<file path="src/rtl/axis_width_packer_pkg.sv">
// Shared helpers for the narrow-to-wide AXI-stream packer.
// Covers beats-per-word, counter and fill widths, and lane placement.
package axis_width_packer_pkg;

  // Input beats that make up one output word.
  function automatic int unsigned beats_per_word(input int unsigned in_w,
                                                 input int unsigned out_w);
    return out_w / in_w;
  endfunction

  // Lane counter width; at least one bit.
  function automatic int unsigned cnt_width(input int unsigned n);
    return (n < 2) ? 1 : $clog2(n);
  endfunction

  // Width able to hold a fill count of 0..n.
  function automatic int unsigned fill_width(input int unsigned n);
    return $clog2(n + 1);
  endfunction

  // Bit offset of the low end of lane `lane` inside the output word.
  function automatic int unsigned lane_lsb(input int unsigned lane,
                                           input int unsigned in_w,
                                           input int unsigned out_w,
                                           input bit          msb_first);
    return msb_first ? out_w - (lane + 1) * in_w : lane * in_w;
  endfunction

endpackage

</file>
<file path="src/rtl/axis_width_packer_if.sv">
// Stream bundle for axis_width_packer.
// slave: the packer's view; master: the view of whatever drives it.
// The last/fill sideband exists only with AXIS_WIDTH_PACKER_LAST_EN.
interface axis_width_packer_if
  import axis_width_packer_pkg::*;
#(
  parameter int unsigned INPUT_WIDTH  = 1,
  parameter int unsigned OUTPUT_WIDTH = 8
);
  localparam int unsigned Beats = beats_per_word(INPUT_WIDTH, OUTPUT_WIDTH);
  localparam int unsigned FillW = fill_width(Beats);

  logic                    s_valid_i;
  logic [INPUT_WIDTH-1:0]  s_data_i;
  logic                    s_ready_o;
  logic                    m_ready_i;
  logic                    m_valid_o;
  logic [OUTPUT_WIDTH-1:0] m_data_o;
`ifdef AXIS_WIDTH_PACKER_LAST_EN
  logic                    s_last_i;
  logic                    m_last_o;
  logic [FillW-1:0]        m_fill_o;
`endif

  modport slave (
    input  s_valid_i, s_data_i, m_ready_i,
`ifdef AXIS_WIDTH_PACKER_LAST_EN
    input  s_last_i,
    output m_last_o, m_fill_o,
`endif
    output s_ready_o, m_valid_o, m_data_o
  );

  modport master (
    output s_valid_i, s_data_i, m_ready_i,
`ifdef AXIS_WIDTH_PACKER_LAST_EN
    output s_last_i,
    input  m_last_o, m_fill_o,
`endif
    input  s_ready_o, m_valid_o, m_data_o
  );

endinterface

</file>
<file path="src/rtl/axis_width_packer_lane_counter.sv">
// Lane index for the packer: counts 0..N-1 on each accepted beat.
// Wraps after the terminal count, or early on a synchronous clear.
module axis_width_packer_lane_counter #(
  parameter int unsigned N    = 8,
  parameter int unsigned CntW = 3
) (
  input  logic            clk,
  input  logic            reset,
  input  logic            inc_i,
  input  logic            clr_i,
  output logic [CntW-1:0] cnt_o,
  output logic            tc_o
);

  logic [CntW-1:0] cnt_q, cnt_d;

  assign tc_o  = (cnt_q == CntW'(N - 1));
  assign cnt_o = cnt_q;

  // Advance on accept; return to lane 0 at the end of a word.
  always_comb begin
    cnt_d = cnt_q;
    if (inc_i) begin
      cnt_d = (tc_o || clr_i) ? '0 : cnt_q + CntW'(1);
    end
  end

  // Lane index register.
  always_ff @(posedge clk or posedge reset) begin
    if (reset) cnt_q <= '0;
    else       cnt_q <= cnt_d;
  end

endmodule

</file>
<file path="src/rtl/axis_width_packer.sv">
// Narrow-to-wide AXI-stream packer: N input beats become one output word.
// Double-buffered (accumulator + output register) so it takes one beat per
// cycle under continuous m_ready; s_ready is driven from a register only.
// Optional macro AXIS_WIDTH_PACKER_LAST_EN adds s_last/m_last/m_fill so a
// packet end can close a partial word early.
module axis_width_packer
  import axis_width_packer_pkg::*;
#(
  parameter int unsigned INPUT_WIDTH  = 1,
  parameter int unsigned OUTPUT_WIDTH = 8,
  parameter bit          MSB_FIRST    = 1'b1
) (
  input logic                clk,
  input logic                reset,
  axis_width_packer_if.slave bus
);

  localparam int unsigned Beats = beats_per_word(INPUT_WIDTH, OUTPUT_WIDTH);
  localparam int unsigned CntW  = cnt_width(Beats);

  logic [OUTPUT_WIDTH-1:0] acc_q, acc_d, out_q, out_d, merged;
  logic                    acc_full_q, acc_full_d, m_valid_q, m_valid_d;
  logic                    accept, out_free, beat_last, word_done, tc;
  logic                    move_acc, load_merged, park_merged;
  logic [CntW-1:0]         cnt;
  int unsigned             lane_idx;

  assign accept   = bus.s_valid_i && !acc_full_q;
  assign out_free = !m_valid_q || bus.m_ready_i;

`ifdef AXIS_WIDTH_PACKER_LAST_EN
  assign beat_last = bus.s_last_i;
`else
  assign beat_last = 1'b0;
`endif

  assign word_done   = accept && (tc || beat_last);
  // A parked word always has priority; no beat can arrive while it is parked.
  assign move_acc    = acc_full_q && out_free;
  assign load_merged = word_done && out_free;
  assign park_merged = word_done && !out_free;

  axis_width_packer_lane_counter #(
    .N    (Beats),
    .CntW (CntW)
  ) u_lane_counter (
    .clk   (clk),
    .reset (reset),
    .inc_i (accept),
    .clr_i (beat_last),
    .cnt_o (cnt),
    .tc_o  (tc)
  );

  assign lane_idx = 32'(cnt);

  // Drop the incoming beat into its lane; unfilled lanes of acc are zero.
  always_comb begin
    merged = acc_q | (OUTPUT_WIDTH'(bus.s_data_i)
                      << lane_lsb(lane_idx, INPUT_WIDTH, OUTPUT_WIDTH, MSB_FIRST));
  end

  // Next-state for accumulator, parked flag and output register.
  always_comb begin
    acc_d      = acc_q;
    out_d      = out_q;
    acc_full_d = acc_full_q;
    m_valid_d  = m_valid_q;
    if (m_valid_q && bus.m_ready_i) m_valid_d = 1'b0;
    if (move_acc) begin
      out_d      = acc_q;
      m_valid_d  = 1'b1;
      acc_d      = '0;
      acc_full_d = 1'b0;
    end else if (load_merged) begin
      out_d     = merged;
      m_valid_d = 1'b1;
      acc_d     = '0;
    end else if (park_merged) begin
      acc_d      = merged;
      acc_full_d = 1'b1;
    end else if (accept) begin
      acc_d = merged;
    end
  end

  // Datapath and handshake registers.
  always_ff @(posedge clk or posedge reset) begin
    if (reset) begin
      acc_q      <= '0;
      out_q      <= '0;
      acc_full_q <= 1'b0;
      m_valid_q  <= 1'b0;
    end else begin
      acc_q      <= acc_d;
      out_q      <= out_d;
      acc_full_q <= acc_full_d;
      m_valid_q  <= m_valid_d;
    end
  end

  assign bus.s_ready_o = !acc_full_q;
  assign bus.m_valid_o = m_valid_q;
  assign bus.m_data_o  = out_q;

`ifdef AXIS_WIDTH_PACKER_LAST_EN
  localparam int unsigned FillW = fill_width(Beats);

  logic             acc_last_q, m_last_q;
  logic [FillW-1:0] acc_fill_q, m_fill_q, beat_fill;

  // Beats in the closing word: a full word closes at lane N-1, so this is N.
  assign beat_fill = FillW'(cnt) + FillW'(1);

  // Sideband follows the word through the same acc/out stages.
  always_ff @(posedge clk or posedge reset) begin
    if (reset) begin
      acc_last_q <= 1'b0;
      acc_fill_q <= '0;
      m_last_q   <= 1'b0;
      m_fill_q   <= '0;
    end else if (move_acc) begin
      m_last_q   <= acc_last_q;
      m_fill_q   <= acc_fill_q;
      acc_last_q <= 1'b0;
      acc_fill_q <= '0;
    end else if (load_merged) begin
      m_last_q <= beat_last;
      m_fill_q <= beat_fill;
    end else if (park_merged) begin
      acc_last_q <= beat_last;
      acc_fill_q <= beat_fill;
    end
  end

  assign bus.m_last_o = m_last_q;
  assign bus.m_fill_o = m_fill_q;
`endif

endmodule

</file>
<file path="src/flat_wrapper.sv">
// flat-port wrapper written by rule: the top's interface ports become plain ports
module axis_width_packer_flat import axis_width_packer_pkg::*;
#(
  parameter int unsigned INPUT_WIDTH  = 1,
  parameter int unsigned OUTPUT_WIDTH = 8,
  parameter bit          MSB_FIRST    = 1'b1
)
  (clk, reset, bus_s_valid_i, bus_s_data_i, bus_m_ready_i, bus_s_ready_o, bus_m_valid_o, bus_m_data_o);
  axis_width_packer_if #(.INPUT_WIDTH(INPUT_WIDTH), .OUTPUT_WIDTH(OUTPUT_WIDTH)) bus_i ();
  input logic clk;
  input logic reset;
  input wire logic [$bits(bus_i.s_valid_i)-1:0] bus_s_valid_i;
  input wire logic [$bits(bus_i.s_data_i)-1:0] bus_s_data_i;
  input wire logic [$bits(bus_i.m_ready_i)-1:0] bus_m_ready_i;
  output wire logic [$bits(bus_i.s_ready_o)-1:0] bus_s_ready_o;
  output wire logic [$bits(bus_i.m_valid_o)-1:0] bus_m_valid_o;
  output wire logic [$bits(bus_i.m_data_o)-1:0] bus_m_data_o;
  assign bus_i.s_valid_i = bus_s_valid_i;
  assign bus_i.s_data_i = bus_s_data_i;
  assign bus_i.m_ready_i = bus_m_ready_i;
  assign bus_s_ready_o = bus_i.s_ready_o;
  assign bus_m_valid_o = bus_i.m_valid_o;
  assign bus_m_data_o = bus_i.m_data_o;
  axis_width_packer #(.INPUT_WIDTH(INPUT_WIDTH), .OUTPUT_WIDTH(OUTPUT_WIDTH), .MSB_FIRST(MSB_FIRST)) u_core (.clk(clk), .reset(reset), .bus(bus_i));
endmodule
</file>
<file path="config.mk">
export PLATFORM = asap7
export DESIGN_NAME = axis_width_packer_flat
export DESIGN_NICKNAME = d
export VERILOG_FILES = /design/src/rtl/axis_width_packer_pkg.sv /design/src/rtl/axis_width_packer_if.sv /design/src/rtl/axis_width_packer_lane_counter.sv /design/src/rtl/axis_width_packer.sv /design/src/flat_wrapper.sv
export SDC_FILE = /design/constraint.sdc
export NUM_CORES = 1
export LEC_CHECK = 0
export BUFFER_PORTS_ARGS = -buffer_cell BUFx4_ASAP7_75t_R
export CORE_ASPECT_RATIO = 1.4
export CORE_MARGIN = 1
export CORE_UTILIZATION = 61
export CORNER = TC
export CTS_CLUSTER_DIAMETER = 40
export DETAILED_ROUTE_END_ITERATION = 16
export PLACE_DENSITY = 0.84
export SLEW_MARGIN = 20
export SYNTH_ARGS = -nofsm -noshare
export SYNTH_HDL_FRONTEND = slang
export SYNTH_SLANG_ARGS = --single-unit
</file>
<file path="constraint.sdc">
# times in ps, capacitances in fF
create_clock -name clk -period 580 [get_ports clk]
set_input_delay 0 -clock clk [delete_from_list [all_inputs] [get_ports clk]]
set_output_delay 0 -clock clk [all_outputs]
set_load 1 [all_outputs]
</file>
==> results.md, run 1 <==
Timing:
- The count of final max-slew check failures is 0.
- The maximum clock skew at final layout is 4.32 ps.
- Setup violations remaining at the end of the flow were counted as 0.
- The transition at the pin with the smallest max-transition slack is 170 ps.
- The headroom to the max-slew limit is 46.9%.
- Setup repair after global routing left no endpoint under its margin.
- The post-route clock period utilization is 49.0%.
- In the final timing run, aggregate negative setup slack is 0 ps.
- The setup slack of the critical path after layout is 296 ps.
- Based on the critical path, the design can be clocked at up to 3520 MHz.
- The worst path in the final design needs a cycle of 284 ps, including I/O delays and setup.
- The final number of hold-violating endpoints came to 0.

Global routing:
- Entering global routing, the biggest net connects 22 pins.
- Summed over all layers, the global routing overflow is 0.
- The global-route usage over all layers is 6.67%.
- The via count of the first global-routing pass was 1036.
- The global-route wire length before repair is 447 um.

Setup path:
- STA classifies the critical path startpoint as a register.
- The critical register-to-register path startpoint is u_core.u_lane_counter.cnt_o[0]$_DFFE_PP0P_.
- The critical path is of the reg -> reg type.
- In this run the worst path has a maximum fanout of 16.
- For the worst setup path, the data arrival time is 315 ps.
- The critical path capture point type is a register.
- The data required time at the worst endpoint is 611 ps.
- The cell count along the critical path is 4.
- The number of buffers and inverters on the critical path is 0.
- The cell family contributing the most delay on the critical path is flip-flops.
- The number of cells on the worst reg-to-reg path is 4.
- Traced cell by cell, the critical path runs through OR2x2 -> OA31x2 -> NOR2x2 -> OA21x2.
- Tracing the worst setup path back leads to its startpoint at u_core.u_lane_counter.cnt_o[0]$_DFFE_PP0P_.
- The standard cell with the maximum stage delay on the critical path is DFFASRHQNx1_ASAP7_75t_R.
- The highest cell delay on the worst timing path is 94 ps.

Logic synthesis:
- The leading register cell type out of synthesis is DFFASRHQNx1_ASAP7_75t_R.
- The proportion of register bits with asynchronous set or reset after synthesis is 100%.
- The count of state elements after synthesis is 21.
- The sequential share of the synthesized area is 48.2%.
- The netlist area before placement is 16.5 um^2.
- The number of different library cells in the post-synthesis netlist is 23.
- For this run, the number of Yosys warnings is 1.
- The mean cell area of the mapped netlist is 0.145 um^2.
- Synthesis produced a netlist whose cell count is 114.

Detailed routing:
- For this block, the initial DRC count from the detailed router was 6.
- The total routed wirelength is 262 um.
- Dividing the detail-routed via count by the number of cells gives 5.63.
- Detailed routing inserted a total of 1086 vias.
- The residual antenna-violating net count after detailed routing is 0.
- For this run, design rule violations remaining after detail routing come to 0.
- After detailed routing, the average wire length per cell comes to 1.36 um.
- The number of search-and-repair iterations in the first detailed-routing pass is 3.

Power:
- The peak supply drop is 5.34 mV.
- Power spread over the standard cell area amounts to 10200 mW/mm^2.
- The internal power of the cells is 127 uW.
- The sequential fraction of design power is 43.9%.
- In this run the static leakage power is 0.0123 uW.
- In this run the power spent charging and discharging nets is 75.1 uW.
- In this run switching power makes up 37.1% of total power.
- The part of the total power dissipated in combinational logic is 46.6%.
- The clock network is responsible for 9.5% of the overall power.

Die:
- The die area is 52.2 um^2.
- The count of pins on the block boundary is 15.
- The die is 8.16 um tall.
- Row generation in the floorplan step produced 22 rows.
- The initial cell density of the core is 64.4%.
- The total area inside the core boundary comes to 25.7 um^2.
- The die is 6.40 um wide.

Final layout:
- The repair_antennas step left the layout with diodes totalling 0.
- Cells fill 77.6% of the core in the end.
- The share of cells above drive strength 1 is 30.2%.
- The final instance area is 19.9 um^2.
- The post-layout net count is 155.
- The post-layout instance count excluding filler cells is 193.
- The relative area change from synthesis to final layout is 20.6%.

Clocking:
- The number of buffers inserted during clock tree synthesis is 3.
- Clock-pin slew was measured on the worst setup and hold paths at 32 ps.
- Buffers inserted to repair hold after CTS numbered 3.
- The tree built by TritonCTS fans out to 21 sinks.
- The worst-skew pair later-pin latency is 47 ps.
- The setup fix buffers added after clock tree synthesis is 0.
- In this run the number of H-tree levels came out at 1.
- The number of buffers on the longest clock path is 2.
- The library cell used as clock root buffer is BUFx2_ASAP7_75t_R.
- The post-cts resize count is 0.
- TritonCTS built the clock tree.

Place:
- Once detailed placement completed, the half-perimeter wirelength came to 212 um.
- Input and output buffers added on the ports amount to 14.
- Once placement finished, the instance area stood at 19.4 um^2.
- The number of placed instances, taps included, is 186.
- Timing analysis after detailed placement gives a worst setup slack of 300 ps.
- The congestion estimate from routability-driven global placement came to 0.489.

Min path:
- The min-delay analysis places its worst path in the category in -> reg.
- The worst hold path passes through 3 cells.
- The startpoint identified for the worst hold timing path is bus_s_valid_i.

Job:
- The tool flagged a number of max-cap violations equal to 0.

Outcome:
- The run finished with clean final reports.
-- tightest hold or removal path, stage by stage --
cell and delay, ps:
BUFx4_ASAP7_75t_R 22, AND2x2_ASAP7_75t_R 21, XNOR2x2_ASAP7_75t_R 26
-- power by group through the flow --
stage	clock, uW	combinational, uW	sequential (uW)
final	19.2	94.4	88.9
after detailed placement	0	94.2	90.6
after global placement	0	92.7	89.7
after CTS	19.6	94.8	89.0
after floorplan	0	83.5	83.5
after global routing	20.5	98.9	90.6
-- routing by layer --
metal | GRT usage, % | wire (um) | vias to the layer above
M7 | 0 | 0 | -
M6 | 0 | 0 | 0
M5 | 2.82 | 9 | 0
M4 | 2.15 | 20 | 14
M3 | 14.9 | 146 | 62
M2 | 12.5 | 85 | 588
M1 | - | - | 422
-- stage by stage --
| stage | total power (uW) | hold slack, ps |
|---|---|---|
| 2_1_floorplan | 167 | 15.0 |
| 3_3_place_gp | 182 | 41.8 |
| 3_5_place_dp | 185 | 41.7 |
| 4_1_cts | 203 | 3.03 |
| 5_1_grt | 210 | 2.18 |
| 6_report | 203 | 4.03 |
-- final cells by class --
cell class	instances	area, um^2
tie	21	0.919
timing repair buffer	17	1.65
sequential	21	7.96
inverter	23	1.01
multi-input combinational	63	6.81
tap	44	1.28
clock buffer	4	0.292
fill	127	5.74
-- synth_stat cells (2+ instances only) --
library cell	instances	area (um^2)
INVx1_ASAP7_75t_R	23	1.01
AOI21x1_ASAP7_75t_R	14	1.63
BUFx2_ASAP7_75t_R	2	0.146
OR2x2_ASAP7_75t_R	2	0.175
BUFx6f_ASAP7_75t_R	3	0.437
OR4x1_ASAP7_75t_R	9	0.919
NOR2x1_ASAP7_75t_R	3	0.262
OA211x2_ASAP7_75t_R	4	0.467
OA21x2_ASAP7_75t_R	8	0.816
DFFASRHQNx1_ASAP7_75t_R	21	7.96
AND2x2_ASAP7_75t_R	5	0.437
NAND2x1_ASAP7_75t_R	4	0.350
XNOR2x2_ASAP7_75t_R	3	0.481
OR3x1_ASAP7_75t_R	4	0.350
-- logic make-up after synthesis --
| logic type | Yosys count | share of synthesized area, % |
|---|---|---|
| AND/OR/NAND/NOR | 32 | 18.8 |
| buffers and inverters | 29 | 10.3 |
| AO/OA/AOI/OAI | 28 | 19.5 |
| flip-flops | 21 | 48.2 |
| XOR/XNOR | 3 | 2.91 |
| other | 1 | 0.265 |
-- cell usage in the layout (no fill, tap or decap) --
cell type,instances
AND4x1_ASAP7_75t_R,1
OA211x2_ASAP7_75t_R,4
AO21x1_ASAP7_75t_R,1
BUFx2_ASAP7_75t_R,7
NAND2x1_ASAP7_75t_R,4
AOI21x1_ASAP7_75t_R,14
TIEHIx1_ASAP7_75t_R,21
DFFASRHQNx1_ASAP7_75t_R,21
XNOR2x2_ASAP7_75t_R,3
OA21x2_ASAP7_75t_R,8
BUFx4_ASAP7_75t_R,14
OA31x2_ASAP7_75t_R,1
NOR2x1_ASAP7_75t_R,3
INVx1_ASAP7_75t_R,23
OR4x1_ASAP7_75t_R,9
AND3x1_ASAP7_75t_R,1
NOR3x1_ASAP7_75t_R,1
OR3x1_ASAP7_75t_R,4
AND5x1_ASAP7_75t_R,1
AND2x2_ASAP7_75t_R,5
OR2x2_ASAP7_75t_R,2
NOR2x2_ASAP7_75t_R,1
-- registers in the layout, summed over array words and instances, names as in the netlist --
| name | flops |
|---|---|
| u_core.bus.m_data_o | 8 |
| u_core.acc_q | 8 |
| u_core.bus.m_valid_o | 1 |
| u_core.acc_full_q | 1 |
| u_core.u_lane_counter.cnt_o | 3 |
-- final timing paths --
check,end,slack (ps)
setup / recovery,u_core.bus.m_data_o[4]$_DFFE_PP0P_,296
hold / removal,u_core.u_lane_counter.cnt_o[0]$_DFFE_PP0P_,4
setup reg to reg,u_core.bus.m_data_o[4]$_DFFE_PP0P_,296
hold reg to reg,u_core.acc_q[0]$_DFFE_PP0P_,57
max in group asynchronous,u_core.u_lane_counter.cnt_o[0]$_DFFE_PP0P_,534
min in group asynchronous,u_core.acc_q[4]$_DFFE_PP0P_,14
Note: power is estimated with default switching activity, not from simulation.
==> run 2: changes to the inputs <==
Settings changed: CORE_UTILIZATION 61 to 52, PLACE_DENSITY 0.84 to 0.77.
Clock period 580 ps to 260 ps, I/O delays scaled along.
==> run 2 against run 1 <==
  * Sequential power rose by 110%
  * Combinational power rose by 150%
  * First-iteration DRC count rose to 3.7 times the previous value
  * Clock skew rose by 0.15 ps
  * Final cell count rose by 4.7%
  * Largest cell class unchanged
  * Largest power group unchanged
  * Highest routed layer unchanged
==> results.md, run 2 (synthesized netlist as in run 1, its figures left out) <==
Outcome:
- The run finished with clean final reports.

Final layout:
- The area taken by flip-flops and latches is 7.96 um^2.
- The net count of the finished layout is 160.
- The library cells used most frequently in the layout, excluding fill and tap cells, are INVx1_ASAP7_75t_R, DFFASRHQNx1_ASAP7_75t_R, TIEHIx1_ASAP7_75t_R.
- The number of fill cells is 174.
- The post-layout instance count excluding filler cells is 202.
- Leaving out fill and tap cells, the most frequent cell in the layout is INVx1_ASAP7_75t_R.
- The share of cells above drive strength 1 is 32.5%.
- The multi-input combinational cells in the finished layout cover a total of 6.81 um^2.
- The number of antenna diodes in the final layout is 0.
- The area growth from synthesis to layout is 24.3%.

Power:
- The clock network fraction of design power is 9.4%.
- In this run switching power makes up 36.9% of total power.
- Summing internal, switching and leakage power gives 465 uW.
- The analysis attributes to cell leakage a power of 0.0132 uW.
- The part of the total power dissipated in combinational logic is 50.5%.
- For this design the ratio of total power to cell area is 22700 mW/mm^2.
- The peak supply drop is 7.11 mV.
- The sequential fraction of design power is 40.2%.
- For this design the total switching power over the nets is 172 uW.
- The internal power of the cells is 293 uW.

Timing:
- Across all setup checks in the final design, the least slack found is 23.0 ps.
- Setup violations remaining at the end of the flow were counted as 0.
- For the finished layout, the period the worst path requires is 237 ps.
- The final number of hold-violating endpoints was 0.
- For the pin with the worst max-slew slack, the measured transition is 169 ps.
- The clock arrives with 4.47 ps of skew.
- The count of final max-slew check failures is 0.
- Summed over all failing endpoints, the final setup total negative slack is 0 ps.
- Headroom to the max-slew limit came out at 47.2%.
- Timing would allow up to 4220 MHz.
- Setup repair after global routing left no endpoint under its margin.
- Final hold analysis gives a worst-case slack of 2.68 ps.
- Of the available clock period, the critical path in the final layout requires 91.1%.

Die:
- The floorplan has 24 rows.
- The count of pins on the block boundary is 15.
- From bottom edge to top edge, the die measures 8.67 um.
- The width of the die is 6.76 um.
- The initial cell density of the core is 54.3%.
- The total area inside the core boundary comes to 30.4 um^2.
- The die covers 58.6 um^2.

Clocking:
- At the later pin of the worst-skew pair, clock insertion delay measures 47 ps.
- TritonCTS created 3 clock buffers.
- The CTS H-tree depth is 1.
- The post-cts resize count is 0.
- Clock-pin slew was measured on the worst setup and hold paths at 35 ps.
- TritonCTS built the clock tree.
- The library cell used as clock root buffer is BUFx2_ASAP7_75t_R.
- The clock passes through at most 2 buffers.
- The clock sink count is 21.

Detailed routing:
- The number of search-and-repair iterations in the first detailed-routing pass is 3.
- The violation count after the first detailed-routing iteration is 22.
- After detailed routing, the average wire length per cell comes to 1.34 um.
- After detailed routing, the number of remaining DRC violations is 0.
- The total routed wirelength is 271 um.
- The via count is 1101.
- The residual antenna-violating net count after detailed routing is 0.
- Using the TritonRoute via totals, the vias-per-cell ratio works out to 5.45.

Setup path:
- Data on the critical path is required at its endpoint by 291 ps.
- Counting cells, the worst reg-to-reg path comes to 4.
- The critical path capture point type is a register.
- The critical register-to-register path startpoint is u_core.acc_full_q$_DFFE_PP0P_.
- STA puts the critical path data arrival time at 268 ps.
- The critical path startpoint category is a register.
- In this run the worst path has a maximum fanout of 16.
- The kind of critical path is reg -> reg.
- The reg-to-reg setup timing slack is 23 ps.
- The worst reg2reg path endpoint is u_core.bus.m_data_o[2]$_DFFE_PP0P_.

Min path:
- The start point of the worst hold path is bus_s_valid_i.
- The worst hold path depth is 3.
- The type of the worst min-delay path is in -> reg.
- For hold timing, the worst endpoint is u_core.u_lane_counter.cnt_o[0]$_DFFE_PP0P_.

Place:
- Routability-driven placement finished with a final weighted congestion of 0.512.
- The pre-CTS worst setup slack is 15.3 ps.
- Once detailed placement completed, the half-perimeter wirelength came to 218 um.
- The number of cells in the design after placement is 194.
- The count of buffers from port buffering is 14.

Global routing:
- The first global-routing pass estimated 470 um of wire.
- The via count of the first global-routing pass is 1096.
- For this run, the total global-route usage over all layers was measured as 6.34%.
- The aggregate global routing overflow is 0.
- The maximum number of pins on one net before global-route repair is 22.

Job:
- The number of max-cap violations is 0.
## run 2: cell types whose count changed in the layout (fill, tap and decap cells not counted)
cell / previous run / this run
BUFx3_ASAP7_75t_R: 0 / 4
BUFx6f_ASAP7_75t_R: 0 / 1
## run 2: repair_timing
item | 4_1_cts | 5_1_grt
hold buffers | 3 | 0
setup buffers | 0 | 1
endpoints found under the setup margin | 0 | 4
hold endpoints to repair | 23 | 0
## run 2: area by class of cell
class / instances / share of cell area, %
inverter: 23 / 4.90
clock buffer: 4 / 1.42
multi-input combinational: 63 / 33.2
timing repair buffer: 22 / 10.4
tap: 48 / 6.82
sequential: 21 / 38.8
tie: 21 / 4.47
## run 2: routing by layer
| metal | up-vias | GRT usage, % | wire length, um |
|---|---|---|---|
| M1 | 432 | - | - |
| M2 | 612 | 12.9 | 92 |
| M3 | 45 | 13.5 | 151 |
| M4 | 12 | 2.10 | 19 |
| M5 | 0 | 2.18 | 7 |
| M6 | 0 | 0 | 0 |
| M7 | - | 0 | 0 |
## run 2: worst max-delay path by stage
stage                                              end  cells after the start                                       start
finish              u_core.bus.m_data_o[2]$_DFFE_PP0P_                      4               u_core.acc_full_q$_DFFE_PP0P_
global route        u_core.bus.m_data_o[2]$_DFFE_PP0P_                      4               u_core.acc_full_q$_DFFE_PP0P_
CTS                 u_core.bus.m_data_o[2]$_DFFE_PP0P_                      3               u_core.acc_full_q$_DFFE_PP0P_
detailed placement  u_core.bus.m_data_o[5]$_DFFE_PP0P_                      3               u_core.acc_full_q$_DFFE_PP0P_
global placement    u_core.bus.m_data_o[2]$_DFFE_PP0P_                      3               u_core.acc_full_q$_DFFE_PP0P_
floorplan                  u_core.acc_q[0]$_DFFE_PP0P_                      6  u_core.u_lane_counter.cnt_o[1]$_DFFE_PP0P_
## run 2: critical path, cell delays in order (launching register included)
cell	delay, ps
DFFASRHQNx1_ASAP7_75t_R	84
OA31x2_ASAP7_75t_R	61
NOR2x2_ASAP7_75t_R	16
BUFx6f_ASAP7_75t_R	29
OA21x2_ASAP7_75t_R	27
## run 2: through the flow
stage | instance area [um^2] | util (%)
floorplan | 17.4 | -
global placement | 19.9 | 65.3
detailed placement | 19.9 | 65.3
CTS | 20.4 | 67.0
global route | 20.5 | 67.4
finish | 20.5 | 67.4
## run 2: power by group through the flow
stage               Clock [uW]  Combinational, uW  Sequential [uW]
floorplan                    0                186              186
CTS                       43.9                233              187
detailed placement           0                231              191
finish                    43.6                235              187
global route              46.4                247              190
global placement             0                227              190
